===== src/rtl/alu_dispatch_queue.sv =====
// alu_dispatch_queue: buffers ALU operations, issues them in order to an
// external registered multicore ALU, and queues the results for a consumer.
//
// Ports
//   clk, rst                   clock, asynchronous active-high reset
//   in_valid/in_ready          producer handshake for {in_a, in_b, in_opcode}
//   in_opcode                  [3:2] core select, [1:0] op (add/sub/mul/illegal)
//   alu_a/alu_b/alu_opcode     registered operands driven to the multicore ALU
//   alu_result/alu_core_flag   registered multicore outputs, one cycle after issue
//   res_valid/res_ready        consumer handshake for the head result
//   res_data/res_core/res_tag  head result, core flag and 3-bit sequence tag
//   res_err                    head op used the illegal operation code
module alu_dispatch_queue #(
   parameter int unsigned IN_DEPTH  = 4,
   parameter int unsigned OUT_DEPTH = 4
) (
   input  logic        clk,
   input  logic        rst,
   input  logic        in_valid,
   output logic        in_ready,
   input  logic [7:0]  in_a,
   input  logic [7:0]  in_b,
   input  logic [3:0]  in_opcode,
   output logic [7:0]  alu_a,
   output logic [7:0]  alu_b,
   output logic [3:0]  alu_opcode,
   input  logic [15:0] alu_result,
   input  logic [1:0]  alu_core_flag,
   output logic        res_valid,
   input  logic        res_ready,
   output logic [15:0] res_data,
   output logic [1:0]  res_core,
   output logic [2:0]  res_tag,
   output logic        res_err
);

   localparam int unsigned IAW = $clog2(IN_DEPTH);
   localparam int unsigned OAW = $clog2(OUT_DEPTH);
   localparam int unsigned CW  = OAW + 2;

   typedef struct packed {
      logic [7:0] a;
      logic [7:0] b;
      logic [3:0] op;
      logic [2:0] tag;
   } in_entry_t;

   typedef struct packed {
      logic [15:0] data;
      logic [1:0]  core;
      logic [2:0]  tag;
      logic        err;
   } res_entry_t;

   in_entry_t  in_mem  [IN_DEPTH];
   res_entry_t res_mem [OUT_DEPTH];

   logic [IAW:0] in_wr, in_rd;
   logic [OAW:0] res_wr, res_rd;
   logic [2:0]   tag_cnt;

   logic         issue_v, wait_v;
   logic [2:0]   issue_tag, wait_tag;
   logic         issue_err, wait_err;

   logic         in_empty, in_full;
   logic         push, issue, pop;
   logic [OAW:0] res_cnt;
   logic [CW-1:0] in_flight;
   in_entry_t    in_head;
   res_entry_t   res_head;

   // FIFO status: equal pointers are empty, differing only in the wrap bit is full
   assign in_empty = (in_wr == in_rd);
   assign in_full  = (in_wr[IAW] != in_rd[IAW]) && (in_wr[IAW-1:0] == in_rd[IAW-1:0]);
   assign in_ready = ~rst & ~in_full;
   assign push     = in_valid & in_ready;
   assign in_head  = in_mem[in_rd[IAW-1:0]];

   // Credits count every slot already owed to the result FIFO, so a capture always fits
   assign res_cnt   = res_wr - res_rd;
   assign in_flight = CW'(res_cnt) + CW'(issue_v) + CW'(wait_v);
   assign issue     = ~in_empty & (in_flight < CW'(OUT_DEPTH));

   assign res_valid = (res_wr != res_rd);
   assign pop       = res_valid & res_ready;
   assign res_head  = res_mem[res_rd[OAW-1:0]];
   assign res_data  = res_head.data;
   assign res_core  = res_head.core;
   assign res_tag   = res_head.tag;
   assign res_err   = res_head.err;

   // Input FIFO storage
   always_ff @(posedge clk) begin
      if (push) begin
         in_mem[in_wr[IAW-1:0]] <= '{a: in_a, b: in_b, op: in_opcode, tag: tag_cnt};
      end
   end

   // Input FIFO pointers and sequence tag
   always_ff @(posedge clk or posedge rst) begin
      if (rst) begin
         in_wr   <= '0;
         in_rd   <= '0;
         tag_cnt <= '0;
      end else begin
         if (push) begin
            in_wr   <= in_wr + (IAW+1)'(1);
            tag_cnt <= tag_cnt + 3'd1;
         end
         if (issue) begin
            in_rd <= in_rd + (IAW+1)'(1);
         end
      end
   end

   // ISSUE and WAIT stages; operand registers hold when nothing issues
   always_ff @(posedge clk or posedge rst) begin
      if (rst) begin
         issue_v    <= 1'b0;
         issue_tag  <= '0;
         issue_err  <= 1'b0;
         alu_a      <= '0;
         alu_b      <= '0;
         alu_opcode <= '0;
         wait_v     <= 1'b0;
         wait_tag   <= '0;
         wait_err   <= 1'b0;
      end else begin
         issue_v <= issue;
         if (issue) begin
            alu_a      <= in_head.a;
            alu_b      <= in_head.b;
            alu_opcode <= in_head.op;
            issue_tag  <= in_head.tag;
            issue_err  <= (in_head.op[1:0] == 2'b11);
         end
         wait_v   <= issue_v;
         wait_tag <= issue_tag;
         wait_err <= issue_err;
      end
   end

   // Result FIFO: capture the multicore output one cycle after WAIT
   always_ff @(posedge clk or posedge rst) begin
      if (rst) begin
         res_wr <= '0;
         res_rd <= '0;
         for (int unsigned i = 0; i < OUT_DEPTH; i++) begin
            res_mem[OAW'(i)] <= '0;
         end
      end else begin
         if (wait_v) begin
            res_mem[res_wr[OAW-1:0]] <= '{data: alu_result, core: alu_core_flag,
                                          tag: wait_tag, err: wait_err};
            res_wr <= res_wr + (OAW+1)'(1);
         end
         if (pop) begin
            res_rd <= res_rd + (OAW+1)'(1);
         end
      end
   end

endmodule


===== config.mk =====
export PLATFORM = ihp-sg13g2
export DESIGN_NAME = alu_dispatch_queue
export DESIGN_NICKNAME = d
export VERILOG_FILES = /design/src/rtl/alu_dispatch_queue.sv
export SDC_FILE = /design/constraint.sdc
export NUM_CORES = 1
export LEC_CHECK = 0
export BUFFER_PORTS_ARGS = -buffer_cell sg13g2_buf_2
export CORE_UTILIZATION = 35
export CTS_CLUSTER_DIAMETER = 100
export DETAILED_ROUTE_END_ITERATION = 6
export PLACE_DENSITY_LB_ADDON = 0.2
export SETUP_SLACK_MARGIN = 0.3
export SYNTH_ARGS = -nofsm -noshare
export SYNTH_HDL_FRONTEND = slang
export SYNTH_SLANG_ARGS = --single-unit

===== constraint.sdc =====
create_clock -name clk -period 2.42 [get_ports clk]
set_input_delay 0 -clock clk [delete_from_list [all_inputs] [get_ports clk]]
set_output_delay 0 -clock clk [all_outputs]
set_load 0.01 [all_outputs]

==> flow_summary.ini, run 1 <==
[placement]
placer_congestion_estimate = 0.494
dpl.hpwl_um = 21600
count_of_port_buffers_added_during_placement = 85
dp_slack_ns = 0.573

[die]
die_height_um = 261
design.portCount = 86
die-area_um2 = 67900
initial_core_util_pct = 35.5
die_w_um = 261
taps = 0
fp-row-count = 59
coreArea_um2 = 50200

[yosys]
synthFlopType = sg13g2_dfrbpq_1
synth_seq_cells = 225
yosysWarnings = 1
post_synthesis_cells = 578
synth.most_common_cell = sg13g2_dfrbpq_1
yosysSeqAreaShare_pct = 61.9
synth.cells.most_frequent = sg13g2_dfrbpq_1 (225), sg13g2_mux2_1 (205), sg13g2_mux4_1 (45)
syn_avg_cell_area_um2 = 30.8
yosysTopAreaCellShare_pct = 61.9
synth_top_cells_by_area = sg13g2_dfrbpq_1 (62%), sg13g2_mux2_1 (21%), sg13g2_mux4_1 (9.6%)
synth_area_um2 = 17800
netlist_cell_types = 30
yosysTopAreaCell = sg13g2_dfrbpq_1

[clock_network]
clkTransAtPathRegs_ns = 0.02
cts_resized = 0
post-cts-setup-buffer-count = 0
clock-sinks = 225
cts.htree.levels = 3
clockRootBuffer = sg13g2_buf_8
clkLatencyLatePin_ns = 0.29
cts_tree = done
clock_tree.buffer_depth = 3
tritoncts_buffer_count = 38

[route]
wl_metal3_um = 13800
vias_per_cell = 6.22
metal4_routed_length_um = 7
vias_post_dr = 5358
metal2_length_um = 16100
first_iter_violations = 175
drt-pass1-iter-count = 3
post_drt_wl_per_cell_um = 34.7
antenna_left = 0
drcViolationCount = 0
drt_wl_total_um = 29900

[cells_and_area]
fin_util_pct = 42.7
final_layout_size_suffix_gt1_share_pct = 15.1
area.sequential_um2 = 11000
num_antenna_cells = 0
fillers = 2782
multiInputGateArea_um2 = 6060
area_growth_syn_to_layout_pct = 20.3
design.final.nets = 901

[sta]
setup_viol = 0
timing_worst_slew_pin_value_ns = 0.527
relSlewSlack_pct = 79.0
fmax_ghz = 0.535
final.setup_skew_ns = 0.00451
number_of_max_fanout_violations_in_the_final_report = 0
hold_violations = 0
grt_setup_unrepaired = no
final.setup.worst_slack_ns = 0.551
timing.final.max_slew_violations = 0
setup_total_negative_slack_ns = 0
min_period_over_period_pct = 77.2
worst_hold_slack_ns = 0.0990
final_critical_path_time_including_i_o_delays_and_setup_ns = 1.87

[global_routing]
grt_first_pass_wirelength_um = 46400
largest_net_degree_at_the_start_of_global_routing = 9
global_route.usage.total_pct = 5.83
sum_of_overflow_across_all_layers_after_global_routing = 0
grt_pass1_vias = 6247
antenna_found_initial = 0

[pwr]
share_seq_of_total_power_pct = 51.1
p_sw_w = 0.00354
powerDensity_nw_per_um2 = 765
post-layout-total-power_w = 0.0164
power.combinational.fraction_pct = 28.4
vdd_ir_drop_max_v = 0.00797
cellLeakagePower_nw = 1980
switching_share_pct = 21.6
power_report.internal_total_w = 0.0129
clockPowerShare_pct = 20.5

[setup_path]
crit_type = reg -> out
timing.critical_path.slowest_cell_delay_ns = 0.44
worstSetupEndpointType = output port
cp_common_cell = sg13g2_buf_1
crit_chain = buf_1 > buf_1 > buf_1 > mux4_1 > buf_2
crit_path_max_fanout = 8
crit_path_top_delay_cell = sg13g2_buf_1
crit_path_start_kind = flip-flop
cp.arrival_ns = 1.87
worst_ep_required_time_ns = 2.42

[min_path]
min-delay-path-class = in -> reg

[job]
timing.max_cap.violations = 0

[status]
result_of_the_run = finished clean
-- layout make-up --
cell class	count	area share, %
Tie cell	92	3.12
Inverter	6	0.161
Multi-Input combinational cell	304	28.3
Sequential cell	225	51.5
Clock inverter	1	0.0254
Clock buffer	42	7.98
Timing Repair Buffer	192	8.96
-- path summary, 6_finish.rpt --
path / end / slack (ns) / start / cells past startpoint
worst max register to register: in_mem[1][9] / 0.61 / in_rd[1] / 7
worst max-delay path: res_core[1] / 0.55 / res_rd[0] / 5
worst min register to register: wait_tag[0] / 0.21 / issue_tag[0] / 0
max in group asynchronous: res_mem[57] / 1.23 / rst / 6
worst min-delay path: tag_cnt[0] / 0.1 / in_valid / 5
min in group asynchronous: in_rd[2] / 0.52 / rst / 4
-- through the flow --
| stage | cell area, µm² | std cells |
|---|---|---|
| after floorplan | 18500 | 669 |
| after global placement | 19000 | 778 |
| after detailed placement | 19000 | 778 |
| after CTS | 21400 | 862 |
| after global routing | 21400 | 862 |
| final | 21400 | 862 |
-- cell usage in the layout, fill, tap and decap left out --
| cell | instances |
|---|---|
| sg13g2_dfrbpq_1 | 225 |
| sg13g2_mux2_1 | 205 |
| sg13g2_tiehi | 92 |
| sg13g2_buf_2 | 85 |
| sg13g2_buf_1 | 66 |
| sg13g2_mux4_1 | 45 |
| sg13g2_dlygate4sd3_1 | 41 |
| sg13g2_buf_16 | 33 |
| sg13g2_xnor2_1 | 12 |
| sg13g2_buf_8 | 9 |
| sg13g2_xor2_1 | 8 |
| sg13g2_inv_1 | 6 |
| sg13g2_nand3_1 | 5 |
| sg13g2_nor2b_1 | 3 |
| sg13g2_nor2_1 | 3 |
| sg13g2_nand2_1 | 3 |
| sg13g2_and3_1 | 3 |
| sg13g2_nor3_1 | 2 |
| sg13g2_nand2b_1 | 2 |
| sg13g2_or2_1 | 2 |
| sg13g2_and2_1 | 2 |
| sg13g2_o21ai_1 | 1 |
| sg13g2_and4_1 | 1 |
| sg13g2_a221oi_1 | 1 |
| sg13g2_nand2_2 | 1 |
| sg13g2_nor3_2 | 1 |
| sg13g2_a21oi_1 | 1 |
| sg13g2_or4_1 | 1 |
| sg13g2_nand3b_1 | 1 |
| sg13g2_inv_2 | 1 |
| sg13g2_nand4_1 | 1 |
-- flip-flops by register name, summed over array words and instances, names as in the netlist --
register,flops
in_mem,92
res_mem,88
alu_a,8
alu_b,8
alu_opcode,4
in_rd,3
in_wr,3
issue_tag,3
res_rd,3
res_wr,3
tag_cnt,3
wait_tag,3
issue_err,1
issue_v,1
wait_err,1
wait_v,1
-- worst max-delay path: cells and delay by family (launching register included) --
family,cells,cell delay (ns)
buffers and inverters,4,1.03
DFF,1,0.20
muxes,1,0.35
-- repair_timing --
item,in CTS,in global routing
setup endpoints to repair,0,0
endpoints found under the hold margin,154,0
hold buffers,41,0
-- layer usage --
metal	up-vias	global-route usage, %	share of wire [%]
Metal2	2528	14.0	54
Metal5	-	0	0
Metal1	2826	-	-
Metal3	4	9.72	46
Metal4	0	0	0.023
-- kinds of logic after synthesis --
| logic type | count (synthesis) | synth area share, % |
|---|---|---|
| mux | 250 | 30.5 |
| flops | 225 | 61.9 |
| buf+inv | 48 | 3.98 |
| simple gates | 31 | 1.72 |
| xor+xnor | 20 | 1.63 |
| compound gates | 3 | 0.183 |
| other cells | 1 | 0.0408 |
-- power groups by stage --
stage | clock (W) | sequential, W | combinational, W
3_3_place_gp | 0 | 0.00836 | 0.00465
5_1_grt | 0.00355 | 0.00854 | 0.00507
6_report | 0.00335 | 0.00837 | 0.00466
4_1_cts | 0.00340 | 0.00840 | 0.00478
3_5_place_dp | 0 | 0.00843 | 0.00470
2_1_floorplan | 0 | 0.00816 | 0.00400
Note: power is estimated with default switching activity, not from simulation.
==> inputs of run 2 (changes only) <==
--- a/config.mk
+++ b/config.mk
@@ -5,6 +5,7 @@
 export SDC_FILE = /design/constraint.sdc
 export NUM_CORES = 1
 export LEC_CHECK = 0
+export ABC_AREA = 1
 export BUFFER_PORTS_ARGS = -buffer_cell sg13g2_buf_2
 export CORE_UTILIZATION = 35
 export CTS_CLUSTER_DIAMETER = 100
==> constraint.sdc (replaced) <==
create_clock -name clk -period 1.55 [get_ports clk]
set_input_delay 0 -clock clk [delete_from_list [all_inputs] [get_ports clk]]
set_output_delay 0 -clock clk [all_outputs]
set_load 0.01 [all_outputs]
==> flow_summary.ini, run 2 <==
[cells_and_area]
fillers = 3195
most-common-layout-cells = sg13g2_nand2_1 (251), sg13g2_o21ai_1 (227), sg13g2_dfrbpq_1 (215)
area.sequential_um2 = 11000
area_growth_syn_to_layout_pct = 24.1
num_antenna_cells = 0
fin_util_pct = 44.4
mostFrequentLayoutCell = sg13g2_nand2_1
multiInputGateArea_um2 = 6240
final_layout_size_suffix_gt1_share_pct = 16.8
design.final.nets = 1468
layoutNonFillerInstCount = 1429
largest_register_ff_count = 92

[job]
timing.max_cap.violations = 0

[die]
taps = 0
die_height_um = 266
coreArea_um2 = 52300
initial_core_util_pct = 35.8
die-area_um2 = 70800
design.portCount = 86
fp-row-count = 60
die_w_um = 266

[setup_path]
r2r-start = in_rd[1]
crit_path_start_kind = flip-flop
crit_type = reg -> reg
worst_ep_required_time_ns = 1.70
cp.arrival_ns = 1.36
critical_path_start = in_rd[1]
worstSetupEndpointType = flip-flop
crit_path_max_fanout = 7

[yosys]
yosysWarnings = 1
area_fraction_in_compound_gates_after_synthesis_pct = 13.6
yosysSeqAreaShare_pct = 59.0
synth_comb_area_leader = simple AND/OR/NAND/NOR gates
synthFlopType = sg13g2_dfrbpq_1
synth_top_cells_by_area = sg13g2_dfrbpq_1 (59%), sg13g2_o21ai_1 (11%), sg13g2_nand2_1 (9.8%)
synth_simple_gate_area_share_pct = 18.3
synth.most_common_cell = sg13g2_nand2_1
netlist_cell_types = 27
yosysTopAreaCellShare_pct = 59.0
post_synthesis_cells = 1079
yosysTopAreaCell = sg13g2_dfrbpq_1
syn_avg_cell_area_um2 = 17.3
synth_seq_cells = 225
synth_xor_area_share_pct = 1.48
synth_area_um2 = 18700
post_synth_mux_area_share_pct = 0
synth.cells.most_frequent = sg13g2_nand2_1 (252), sg13g2_o21ai_1 (227), sg13g2_dfrbpq_1 (225)

[route]
drt_wl_total_um = 35100
post_drt_wl_per_cell_um = 24.5
antenna_left = 0
drcViolationCount = 0
vias_post_dr = 8002
drt-pass1-iter-count = 4
vias_per_cell = 5.60
first_iter_violations = 325

[global_routing]
largest_net_degree_at_the_start_of_global_routing = 9
grt_first_pass_wirelength_um = 54600
sum_of_overflow_across_all_layers_after_global_routing = 0
grt_pass1_vias = 8430
antenna_found_initial = 0
global_route.usage.total_pct = 6.47

[placement]
placed_cells_incl_taps = 1320
placer_congestion_estimate = 0.463
dp_slack_ns = 0.249
dpl.hpwl_um = 26400
count_of_port_buffers_added_during_placement = 85

[clock_network]
clock_tree.buffer_depth = 3
clkLatencyLatePin_ns = 0.29
cts_tree = done
clkTransAtPathRegs_ns = 0.03
clock-sinks = 225
tritoncts_buffer_count = 38
cts.htree.levels = 3
clockRootBuffer = sg13g2_buf_8

[sta]
setup_total_negative_slack_ns = 0
number_of_max_fanout_violations_in_the_final_report = 0
fmax_ghz = 0.831
min_period_over_period_pct = 77.6
hold_violations = 0
final_critical_path_time_including_i_o_delays_and_setup_ns = 1.20
final.setup_skew_ns = 0.00864
grt_setup_unrepaired = yes
setup_viol = 0
final.setup.worst_slack_ns = 0.346
relSlewSlack_pct = 88.9
timing.final.max_slew_violations = 0
timing_worst_slew_pin_value_ns = 0.279

[pwr]
cellLeakagePower_nw = 1960
vdd_ir_drop_max_v = 0.0448
powerDensity_nw_per_um2 = 1110

[status]
result_of_the_run = finished clean

[min_path]
hold_path_startpoint = in_valid
min-delay-path-class = in -> reg
-- run 2: cell families after synthesis --
logic type | after synthesis
other | 1
buffers and inverters | 142
AO/OA/AOI/OAI | 271
AND/OR/NAND/NOR | 421
flip-flops | 225
XOR/XNOR | 19
-- run 2: worst max-delay path: stages, from the launching register on --
cell and delay (ns):
sg13g2_dfrbpq_2 0.21, sg13g2_xnor2_1 0.11, sg13g2_nand3_1 0.06, sg13g2_nand2_2 0.07, sg13g2_nor2b_2 0.14, sg13g2_nand2_2 0.15
sg13g2_buf_8 0.13, sg13g2_buf_2 0.09, sg13g2_o21ai_1 0.09
-- run 2: report_power, final --
part           internal (W)  total (W)  switching [W]
combinational       0.00344    0.00787        0.00443
sequential           0.0117     0.0127       0.000955
clock               0.00351    0.00524        0.00173
-- run 2: metrics by stage --
| stage | cell area [µm²] | hold slack [ns] | total power [W] |
|---|---|---|---|
| finish | 23200 | 0.134 | 0.0258 |
| global route | 23200 | 0.129 | 0.0273 |
| CTS | 22700 | 0.0402 | 0.0254 |
| detailed placement | 20200 | 0.203 | 0.0199 |
| global placement | 20200 | 0.201 | 0.0198 |
| floorplan | 19400 | 0.146 | 0.0181 |
-- run 2: repair_timing --
item | 4_1_cts | 5_1_grt
setup endpoints to repair | 47 | 131
gates resized for setup | 24 | 64
endpoints found under the hold margin | 154 | 0
hold buffers | 40 | 0
setup buffers | 5 | 21
pin swaps | 3 | 18
-- run 2: final timing paths --
kind	depth (start not counted)	slack [ns]	to
setup / recovery	8	0.35	in_mem[0][12]
hold / removal	5	0.13	in_mem[3][13]
setup reg to reg	8	0.35	in_mem[0][12]
hold reg to reg	0	0.20	wait_err
max in group asynchronous	6	0.50	res_mem[39]
min in group asynchronous	3	0.33	res_wr[1]
-- run 2: layer usage --
layer   wire length (µm)  GRT usage, %  vias up
Metal5                 0             0        -
Metal2             19500          15.9     3595
Metal1                 -             -     4369
Metal4               206             0        0
Metal3             15300          10.5       38
-- run 2: area by class of cell --
| cell class | instances | area share [%] |
|---|---|---|
| Multi-Input combinational cell | 711 | 26.9 |
| Sequential cell | 225 | 47.6 |
| Tie cell | 92 | 2.88 |
| Clock buffer | 42 | 7.37 |
| Inverter | 62 | 1.58 |
| Clock inverter | 1 | 0.0235 |
| Timing Repair Buffer | 296 | 13.6 |
==> inputs of run 3 (changes only) <==
--- a/config.mk
+++ b/config.mk
@@ -5,7 +5,7 @@
 export SDC_FILE = /design/constraint.sdc
 export NUM_CORES = 1
 export LEC_CHECK = 0
-export ABC_AREA = 1
+export ABC_AREA = 0
 export BUFFER_PORTS_ARGS = -buffer_cell sg13g2_buf_2
 export CORE_UTILIZATION = 35
 export CTS_CLUSTER_DIAMETER = 100
==> constraint.sdc (replaced) <==
create_clock -name clk -period 1.1 [get_ports clk]
set_input_delay 0 -clock clk [delete_from_list [all_inputs] [get_ports clk]]
set_output_delay 0 -clock clk [all_outputs]
set_load 0.01 [all_outputs]
==> flow_summary.ini, run 3 (synthesis results as in run 1) <==
[min_path]
hold_path_startpoint = rst
min-delay-path-class = in -> reg
whs_path_depth = 4
hold_path_end = in_wr[0]

[cells_and_area]
most-common-layout-cells = sg13g2_dfrbpq_1 (215), sg13g2_mux2_1 (205), sg13g2_buf_2 (106)
num_antenna_cells = 0
final_layout_size_suffix_gt1_share_pct = 26.2
fin_util_pct = 47.9
design.final.nets = 981
largest_register_ff_count = 92
mostFrequentLayoutCell = sg13g2_dfrbpq_1
area_growth_syn_to_layout_pct = 35.1
finish.instance_area_um2 = 24000

[route]
vias_post_dr = 5582
vias_per_cell = 5.93
drt_wl_total_um = 31000
drcViolationCount = 0
post_drt_wl_per_cell_um = 32.9
antenna_left = 0
first_iter_violations = 212
drt-pass1-iter-count = 4

[setup_path]
crit_path_max_fanout = 8
reg2regPathDepth = 7
crit_path_start_kind = flip-flop
critical_path_start = res_rd[1]
worstSetupEndpointType = flip-flop
r2r-start = res_rd[1]
register_to_register_setup_slack_ns = -0.22
crit_type = reg -> reg
r2r-end = alu_a[4]
worst_ep_required_time_ns = 1.27
cp.arrival_ns = 1.48

[die]
design.portCount = 86
die-area_um2 = 67900
die_w_um = 261
die_height_um = 261
coreArea_um2 = 50200
initial_core_util_pct = 35.5
taps = 0
fp-row-count = 59

[placement]
dp_slack_ns = -0.284
dpl.hpwl_um = 22200
dpl-instance-area_um2 = 19900
placer_congestion_estimate = 0.505
count_of_port_buffers_added_during_placement = 85

[pwr]
powerDensity_nw_per_um2 = 1680
cellLeakagePower_nw = 1880
vdd_ir_drop_max_v = 0.0218

[clock_network]
clock-sinks = 225
cts.htree.levels = 3
clkLatencyLatePin_ns = 0.29
clockRootBuffer = sg13g2_buf_8
clock_tree.buffer_depth = 3
tritoncts_buffer_count = 38
clkTransAtPathRegs_ns = 0.02
cts_tree = done

[sta]
grt_setup_unrepaired = yes
timing_worst_slew_pin_value_ns = 0.308
relSlewSlack_pct = 87.7
timing.final.max_slew_violations = 0
fmax_ghz = 0.759
final_critical_path_time_including_i_o_delays_and_setup_ns = 1.32
hold_violations = 0
number_of_max_fanout_violations_in_the_final_report = 0
final.setup.worst_slack_ns = -0.217
final.setup_skew_ns = 0.00662
min_period_over_period_pct = 120
setup_viol = 127

[job]
timing.max_cap.violations = 0

[global_routing]
global_route.usage.total_pct = 6.03
antenna_found_initial = 0
grt_first_pass_wirelength_um = 47900
sum_of_overflow_across_all_layers_after_global_routing = 0
largest_net_degree_at_the_start_of_global_routing = 9
grt_pass1_vias = 6531

[status]
result_of_the_run = complete, but fails checks
violations = setup timing
run 3: cell types whose count changed in the layout (fill, tap and decap cells not counted), moves of 33 or more:
cell             change
sg13g2_mux4_1       +45
sg13g2_a22oi_1      -43
sg13g2_nand2b_1     -41
sg13g2_nor2_1       -33
sg13g2_o21ai_1     -226
sg13g2_inv_1        -50
sg13g2_buf_1        -53
sg13g2_mux2_1      +205
sg13g2_buf_16       +34
sg13g2_nand2_1     -251
run 3: where the power goes:
part	internal [W]	switching, W
Clock	0.00495	0.00242
Combinational	0.00993	0.00465
Sequential	0.0169	0.00149
run 3: timing repair:
action | 4_1_cts | 5_1_grt
setup buffers | 22 | 12
hold buffers | 39 | 0
resized for setup | 123 | 27
setup endpoints to repair | 242 | 242
hold endpoints to repair | 153 | 0
pin swaps | 16 | 6
run 3: critical path, stage by stage, from the launching register on:
cell and delay (ns):
sg13g2_dfrbpq_2 0.20, sg13g2_xor2_1 0.14, sg13g2_mux2_1 0.19, sg13g2_a221oi_1 0.20, sg13g2_nand2_2 0.13, sg13g2_buf_8 0.12
sg13g2_buf_16 0.08, sg13g2_mux2_1 0.13
run 3: worst max-delay path by stage:
stage	end	slack, ns
after detailed placement	in_mem[1][9]	-0.28
after floorplan	alu_a[0]	-0.20
after CTS	alu_a[4]	-0.20
after global placement	in_mem[1][4]	-0.20
after global routing	in_mem[3][13]	-0.30
final	alu_a[4]	-0.22
run 3: metrics by stage:
step	instances	total power (W)	TNS [ns]	hold slack [ns]
after floorplan	669	0.0269	-18.50	0.0376
after global placement	826	0.0299	-16.75	0.204
after detailed placement	826	0.0302	-22.85	0.199
after CTS	930	0.0400	-19.61	0.0266
after global routing	942	0.0421	-32.23	0.0422
final	942	0.0404	-19.21	0.0403
run 3: layer usage:
| layer | global-route usage, % | wire, µm | vias to the layer above |
|---|---|---|---|
| Metal1 | - | - | 2993 |
| Metal2 | 14.8 | 17100 | 2574 |
| Metal3 | 9.80 | 13800 | 15 |
| Metal4 | 0 | 56 | 0 |
| Metal5 | 0 | 0 | - |
run 3: cell type report:
type	count	area, µm²
Clock buffer	42	1710
Clock inverter	1	5.44
Fill cell	2677	26200
Inverter	6	43.5
Multi-Input combinational cell	304	6110
Sequential cell	225	11000
Tie cell	92	668
Timing Repair Buffer	272	4480
